### config.mk
export PLATFORM = ihp-sg13g2
export DESIGN_NAME = memory_arbiter
export DESIGN_NICKNAME = d
export VERILOG_FILES = /design/src/rtl/memory_arbiter.sv
export SDC_FILE = /design/constraint.sdc
export NUM_CORES = 1
export LEC_CHECK = 0
export BUFFER_PORTS_ARGS = -buffer_cell sg13g2_buf_2
export CORE_ASPECT_RATIO = 1.25
export CORE_MARGIN = 20
export CORE_UTILIZATION = 52
export CTS_CLUSTER_DIAMETER = 60
export CTS_CLUSTER_SIZE = 6
export DETAILED_ROUTE_END_ITERATION = 12
export PLACE_DENSITY_LB_ADDON = 0.15
export SYNTH_ARGS = -nofsm -noshare
export SYNTH_HDL_FRONTEND = slang
export SYNTH_SLANG_ARGS = --single-unit
### constraint.sdc
create_clock -name clock -period 1.9 [get_ports clock]
set_input_delay 0.38 -clock clock [delete_from_list [all_inputs] [get_ports clock]]
set_output_delay 0.38 -clock clock [all_outputs]
set_load 0.005 [all_outputs]
### src/rtl/memory_arbiter.sv
`default_nettype none
// ============================================================================
// Module      : memory_arbiter
// Description : Three-requester single-port memory arbiter (fetch/read/write)
//               with fixed priority and fetch anti-starvation.
// Revision    : 1.0 - initial release
// ============================================================================
module memory_arbiter #(
    parameter int WIDTH        = 32,
    parameter int STARVE_LIMIT = 4
) (
    input  logic             clock,
    input  logic             reset,
    input  logic             fetch_enable,
    input  logic [WIDTH-1:0] fetch_address,
    input  logic             read_enable,
    input  logic [WIDTH-1:0] read_address,
    input  logic             write_enable,
    input  logic [WIDTH-1:0] write_address,
    input  logic [WIDTH-1:0] write_data,
    output logic             fetch_valid,
    output logic             read_valid,
    output logic             write_done,
    output logic [WIDTH-1:0] response_data,
    output logic             mem_request,
    output logic             mem_write,
    output logic [WIDTH-1:0] mem_address,
    output logic [WIDTH-1:0] mem_write_data,
    input  logic             mem_ack,
    input  logic [WIDTH-1:0] mem_read_data
);

    localparam int                 c_CNT_W = $clog2(STARVE_LIMIT + 1);
    localparam logic [c_CNT_W-1:0] c_LIMIT = c_CNT_W'(STARVE_LIMIT);

    localparam logic [1:0] c_IDLE    = 2'd0;
    localparam logic [1:0] c_BUSY    = 2'd1;
    localparam logic [1:0] c_RESPOND = 2'd2;

    localparam logic [1:0] c_G_FETCH = 2'd0;
    localparam logic [1:0] c_G_READ  = 2'd1;
    localparam logic [1:0] c_G_WRITE = 2'd2;

    logic [1:0]         r_state;
    logic [1:0]         r_grant;
    logic [c_CNT_W-1:0] r_starve;
    logic [WIDTH-1:0]   r_addr;
    logic [WIDTH-1:0]   r_wdata;
    logic [WIDTH-1:0]   r_rdata;

    logic               w_any;
    logic               w_starved;
    logic [1:0]         w_grant;
    logic [WIDTH-1:0]   w_addr;

    assign w_any     = fetch_enable | read_enable | write_enable;
    assign w_starved = fetch_enable && (r_starve == c_LIMIT);

    always_comb begin
        w_grant = c_G_FETCH;
        w_addr  = fetch_address;
        if (w_starved) begin
            w_grant = c_G_FETCH;
            w_addr  = fetch_address;
        end else if (write_enable) begin
            w_grant = c_G_WRITE;
            w_addr  = write_address;
        end else if (read_enable) begin
            w_grant = c_G_READ;
            w_addr  = read_address;
        end
    end

    always_ff @(posedge clock) begin
        if (reset) begin
            r_state  <= c_IDLE;
            r_grant  <= c_G_FETCH;
            r_starve <= '0;
            r_addr   <= '0;
            r_wdata  <= '0;
            r_rdata  <= '0;
        end else begin
            case (r_state)
                c_IDLE: begin
                    if (w_any) begin
                        r_state <= c_BUSY;
                        r_grant <= w_grant;
                        r_addr  <= w_addr;
                        if (w_grant == c_G_WRITE) begin
                            r_wdata <= write_data;
                        end
                        // Fetch only ages while it is actually waiting.
                        if (w_grant == c_G_FETCH) begin
                            r_starve <= '0;
                        end else if (fetch_enable && (r_starve != c_LIMIT)) begin
                            r_starve <= r_starve + 1'b1;
                        end
                    end
                end
                c_BUSY: begin
                    if (mem_ack) begin
                        if (r_grant != c_G_WRITE) begin
                            r_rdata <= mem_read_data;
                        end
                        r_state <= c_RESPOND;
                    end
                end
                c_RESPOND: r_state <= c_IDLE;
                default:   r_state <= c_IDLE;
            endcase
        end
    end

    assign mem_request    = (r_state == c_BUSY);
    assign mem_write      = (r_state == c_BUSY) && (r_grant == c_G_WRITE);
    assign mem_address    = r_addr;
    assign mem_write_data = r_wdata;
    assign response_data  = r_rdata;
    assign fetch_valid    = (r_state == c_RESPOND) && (r_grant == c_G_FETCH);
    assign read_valid     = (r_state == c_RESPOND) && (r_grant == c_G_READ);
    assign write_done     = (r_state == c_RESPOND) && (r_grant == c_G_WRITE);

endmodule
`default_nettype wire

==> summary.md, run 1 <==
| Metric | Value |
|---|---|
| CP endpoint | fetch_valid |
| Std cell rows | 38 |
| Starting Density | 54.4% |
| Area grow syn2layout | 41.7% |
| CP top delay family | simple AND/OR/NAND/NOR gates |
| Clock Path Buffers | 2 |
| CP required | ~1.5 ns |
| Tmin final | ~1.4 ns |
| Worst setup path class | reg2out |
| Worst reg-to-reg setup slack | 0.54 ns |
| Leakage power | 0.331 uW |
| Number of global-route vias before repair | 5503 |
| Register area share after synthesis | 54.0% |
| ANT cells | 0 |
| 1st-pass router iterations | 5 |
| First-pass GRT wire length | approximately 39 mm |
| Post-route ant nets | 0 |
| Simple-gate area share of the yosys netlist | 13.1% |
| Crit path launch | r_state[0] |
| Die Wd | 160 um |
| DRC | 0 |
| Clock transition at path regs | 0.03 ns |
| R2R Path Start | r_starve[0] |
| PostCTS Resize Cnt | 0 |
| Maximum vdd drop | 23000 uV |
| Setup Fix Bufs, Post-CTS | 0 |
| Max Fclk | 729 MHz |
| Worst slew pin tran | 0.400 ns |
| Largest area contributor in the netlist | dfrbpq_1 |
| Number of buffers and inverters on the critical path | 2 |
| Largest family of logic cells by synthesized area | compound AO/OA/AOI/OAI gates |
| Max-fanout violation count | 1 |
| Crit-path max cell delay | ~0.2 ns |
| XOR/XNOR Fraction of Synth Area | 0% |
| Final Setup Violations | 0 |
| CTS Hold Bufs | 0 |
| Die Y | 190 um |
| Violated checks | fanout limit |
| Worst path slowest cell | nor3_1 |
| Unrepaired setup endpoints after global routing | no |
| Max Cap Violations | 0 |
| Tap cells | 0 |
| PnR Total Power | between 5000 and 6000 uW |
| DP HPWL | 21.8 mm |
| Final WL | 26.0 mm |
| Skew final | ~0.007 ns |
| Initial antenna violation count | 0 |
| Most frequent cells in the layout | 269 x buf_2, 124 x a21oi_1, 103 x dfrbpq_1, 103 x tiehi, 93 x nand2_1 |
| CP Max Fanout | 4 |
| Vias | 5415 |
| IO Port Bufs | 266 |
| CP cell instances | inv_1, nand2_1, nor3_1, buf_2 |
| Layout Nets | 1130 |
| 1st-iter DRT viols | 360 |
| H-tree Lvls | 4 |
| Core Area | 17200 um^2 |
| Largest net degree at the start of global routing | 17 |
| Fraction of layout cells with a size suffix above 1 | 30.4% |
| Most common cell after layout, fill and taps aside | buf_2 |
| Tot GR Track Use | 11.4% |
| Hold path depth | 3 |
| Congestion Overflow GR | 0 |
| Worst reg2reg path depth | 6 |
| Setup TNS | 0 ns |
| Die footprint | 30400 um^2 |
| # IOs | 267 |
| Num CTS Buffers | 17 |
| YS warnings | 1 |
| CP Launch Type | flop |
| Status | complete, but fails checks |
| Relative slew slack | a little over four fifths |
| Vias per cell | 5.58 |
| PD cells | between 400 and 500 nW/um^2 |
| Final Hold Viols | 0 |
| WP data arrival | 0.99 ns |
| Synthesized instance count | 561 |
| Max Slew Vio Count | 0 |
| Largest cells by area after synthesis | dfrbpq_1 54%, a21oi_1 12%, nand2_1 7.2% |
| Yosys top cell area share | a little over half |
| Root buffer cell | buf_8 |
| #FFs+latches synth | roughly 100 |
| Synthesized area | 9340 um^2 |
| CTS tree | built |
| Min-Delay Path Class | in2reg |
| Min Hold Slack | 0.254 ns |
| Mux cell area share after synthesis | 0% |
| Drt wl/cell | 26.8 um |
| Stages on the worst setup path | 4 |
| Sink Count | a little over 100 |
| Reg2reg end | mem_address[10] |
| Compound-Gate Fraction of Synth Area | around a quarter |
| Syn Area/Cell | approximately 17 um^2 |
| Period utilization | ~72% |
| Clock Latency Late Sink | 0.30 ns |
| CP Capture Type | output port |
| GPL Wtd Cong | around 0.64 |
| Synth cell types | 25 |
-- tightest hold or removal path: stages --
cell	delay, ns
buf_2	0.06
nand2_1	0.03
a21oi_1	0.05
-- cells in the mapped netlist (all sizes together) --
library cell / number
or2: 2
nand4: 1
tiehi: 1
nand2b: 6
nor2: 7
a21oi: 127
o21ai: 68
dfrbpq: 103
a221oi: 33
nand3: 32
inv: 6
nand2: 93
or3: 2
nor3: 5
and2: 1
nand3b: 1
nor2b: 3
a22oi: 9
buf: 61
-- sequential cells by signal (all words and copies together) (netlist names) --
name and flops:
response_data 32, r_grant 2, mem_write_data 32, mem_address 32, r_starve 3, r_state 2
-- through the flow --
stage	utilization [%]	setup slack, ns	instance area (um^2)	instances
CTS	77.1	0.540	13200	971
global route	77.1	0.435	13200	971
detailed placement	72.5	0.339	12400	945
finish	77.1	0.529	13200	971
global placement	72.5	0.425	12400	945
floorplan	-	0.693	10100	663
-- area by class of cell --
class                   count  area (um^2)
clock buffers              17          749
repair buffers            343         3030
inverters                   6         34.5
clock inverters             9         49.0
fillers                   798         3930
tie cells                 103          748
flip-flops and latches    103         5050
multi-input cells         390         3590
-- layer usage --
layer	routed length, um	GRT usage, %	vias to the layer above	part of all wire, %
Metal5	17	0	-	0.065
Metal4	988	0.284	4	3.8
Metal3	11000	16.9	175	42
Metal2	14000	30.1	2439	54
Metal1	-	-	2797	-
-- power breakdown --
group          switching, uW  internal [uW]
logic                    354            284
clock network            622           1270
registers               59.2           3140
-- cells by family (layout without fill, tap and decap cells) --
logic type,after synthesis,count (layout)
compound gates,237,237
simple gates,153,153
flops,103,103
other cells,1,103
buf+inv,67,375
-- worst min path at each step --
stage                       from           endpoint  slack (ns)
3_5_place_dp   response_data[25]  response_data[25]        0.29
3_3_place_gp   response_data[28]  response_data[28]        0.29
6_report       mem_read_data[13]  response_data[13]        0.25
4_1_cts        mem_read_data[21]  response_data[21]        0.23
5_1_grt        mem_read_data[13]  response_data[13]        0.23
2_1_floorplan   response_data[0]   response_data[0]        0.29
Note: power is estimated with default switching activity, not from simulation.
==> run 2: changes to the inputs <==
Settings changed: CORE_UTILIZATION 52 to 48.
Clock period 1.9 ns to 1.4 ns, I/O delays scaled along.
==> run 2 against run 1 <==
  * The run still ends with fanout limit unresolved
  * Global-route usage shrank 0.96 points
  * Sequential share of layout area shrank 0.46 points
  * First-iteration DRC count shrank 24%
  * Combinational power grew 42%
  * Hold slack lost 0.097 ns
  * Non-clock buffer count grew 9
==> summary.md, run 2 (synthesis results as in run 1) <==
| Metric | Value |
|---|---|
| PD cells | 583 nW/um^2 |
| Tap cells | 0 |
| Skew final | about 0.0032 ns |
| Die Y | 196 um |
| Fraction of layout cells with a size suffix above 1 | 31.7% |
| Final setup margin | 0.124 ns |
| Setup TNS | 0 ns |
| PostCTS Resize Cnt | 0 |
| Final instance area | 13400 um^2 |
| Maximum vdd drop | around 11000 uV |
| # IOs | roughly 270 |
| Congestion Overflow GR | 0 |
| IO Port Bufs | roughly 270 |
| Tot GR Track Use | 10.4% |
| Leakage power | between 0.4 and 0.5 uW |
| Area after DPL | 12600 um^2 |
| Post-route ant nets | 0 |
| Clock Latency Late Sink | 0.29 ns |
| Drt wl/cell | 26.1 um |
| WP data arrival | roughly 1.5 ns |
| Max Cap Violations | 0 |
| Number of buffers and inverters on the critical path | 2 |
| Worst path slowest cell | nor2b_2 |
| Largest net degree at the start of global routing | 17 |
| Vias | 5419 |
| Root buffer cell | buf_8 |
| Worst reg2reg path depth | 6 |
| 1st-pass router iterations | 4 |
| Worst slack, placed | about 0.080 ns |
| H-tree Lvls | 4 |
| Final WL | 25.6 mm |
| Final Setup Violations | 0 |
| Status | complete, but fails checks |
| Final Hold Viols | 0 |
| DP HPWL | between 20 and 25 mm |
| Clock transition at path regs | 0.03 ns |
| Most frequent cells in the layout | 279 x buf_2, 124 x a21oi_1, 103 x dfrbpq_1, 103 x tiehi, 93 x nand2_1 |
| Worst setup path class | reg2reg |
| Worst slew pin tran | 0.222 ns |
| CTS tree | built |
| Period utilization | 91.2% |
| CP Max Fanout | 8 |
| Tmin final | 1.28 ns |
| CP required | approximately 1.6 ns |
| Most common cell after layout, fill and taps aside | buf_2 |
| Starting Density | 49.7% |
| Layout Nets | 1139 |
| Num CTS Buffers | 17 |
| Vias per cell | 5.53 |
| Min-Delay Path Class | in2reg |
| First-pass GRT wire length | about 38 mm |
| Crit-path max cell delay | 0.23 ns |
| Number of global-route vias before repair | 5485 |
| CP top delay family | compound AO/OA/AOI/OAI gates |
| Unrepaired setup endpoints after global routing | no |
| Sink Count | 103 |
| Relative slew slack | 91.1% |
| CTS Hold Bufs | 0 |
| Fillers | 879 |
| GPL Wtd Cong | 0.664 |
| CP Launch Type | flop |
| Area grow syn2layout | 43.5% |
| ANT cells | 0 |
| Die footprint | 32300 um^2 |
| Stages on the worst setup path | 6 |
| Max-fanout violation count | 1 |
| Max Fclk | 784 MHz |
| Max Slew Vio Count | 0 |
| Std cell rows | 40 |
| CP cell instances | nor2b_2, a21oi_2, buf_1, buf_2, a221oi_1, a21oi_1 |
| Hold path depth | 3 |
| 1st-iter DRT viols | around 280 |
| Setup Fix Bufs, Post-CTS | 0 |
| Die Wd | about 160 um |
| Core Area | 18800 um^2 |
| CP Capture Type | flop |
| DRC | 0 |
| Initial antenna violation count | 0 |
| Clock Path Buffers | 2 |
| Violated checks | fanout limit |
==> run 2: cell types whose count changed in the layout (fill, tap and decap cells not counted) <==
cell,change
buf_2,+10
buf_4,+2
buf_1,-7
buf_8,+4
==> run 2: per-stage QoR <==
step / utilization, % / total power [uW] / std cells / hold slack, ns
4_1_cts: 71.3 / 7860 / 980 / 0.135
6_report: 71.3 / 7820 / 980 / 0.157
3_3_place_gp: 67.1 / 5240 / 954 / 0.285
2_1_floorplan: - / 4780 / 663 / 0.285
5_1_grt: 71.3 / 8080 / 980 / 0.137
3_5_place_dp: 67.1 / 5270 / 954 / 0.288
==> run 2: worst reg2reg max path, stage delays in order, from the launching register on <==
cell	delay, ns
dfrbpq_1	0.21
nor2b_2	0.23
a21oi_2	0.14
buf_1	0.15
buf_2	0.14
a221oi_1	0.19
a21oi_1	0.09
==> run 2: path summary, 6_finish.rpt <==
kind	from	to	slack, ns
worst min-delay path	mem_read_data[20]	response_data[20]	0.16
worst max-delay path	r_starve[2]	mem_address[7]	0.12
worst max register to register	r_starve[2]	mem_address[7]	0.12
worst min register to register	response_data[20]	response_data[20]	0.29
==> run 2: where the power goes <==
group / total (uW) / switching [uW] / internal [uW]
combinational: 906 / 482 / 424
sequential: 4330 / 78.5 / 4260
clock: 2580 / 848 / 1730
==> run 2: final cells by class <==
| class | instances | area (um^2) | share of cell area [%] |
|---|---|---|---|
| sequential | 103 | 5050 | 37.6 |
| tie | 103 | 748 | 5.58 |
| timing repair buffer | 352 | 3190 | 23.8 |
| inverter | 6 | 34.5 | 0.257 |
| clock buffer | 17 | 749 | 5.59 |
| multi-input combinational | 390 | 3590 | 26.8 |
| clock inverter | 9 | 49.0 | 0.365 |
==> run 2: routing by layer <==
layer | GRT usage (%) | share of wire (%) | wire (um) | up-vias
Metal4 | 0.205 | 2.8 | 712 | 0
Metal5 | 0 | 0 | 0 | -
Metal1 | - | - | - | 2817
Metal2 | 25.9 | 53 | 13500 | 2459
Metal3 | 16.5 | 44 | 11400 | 143
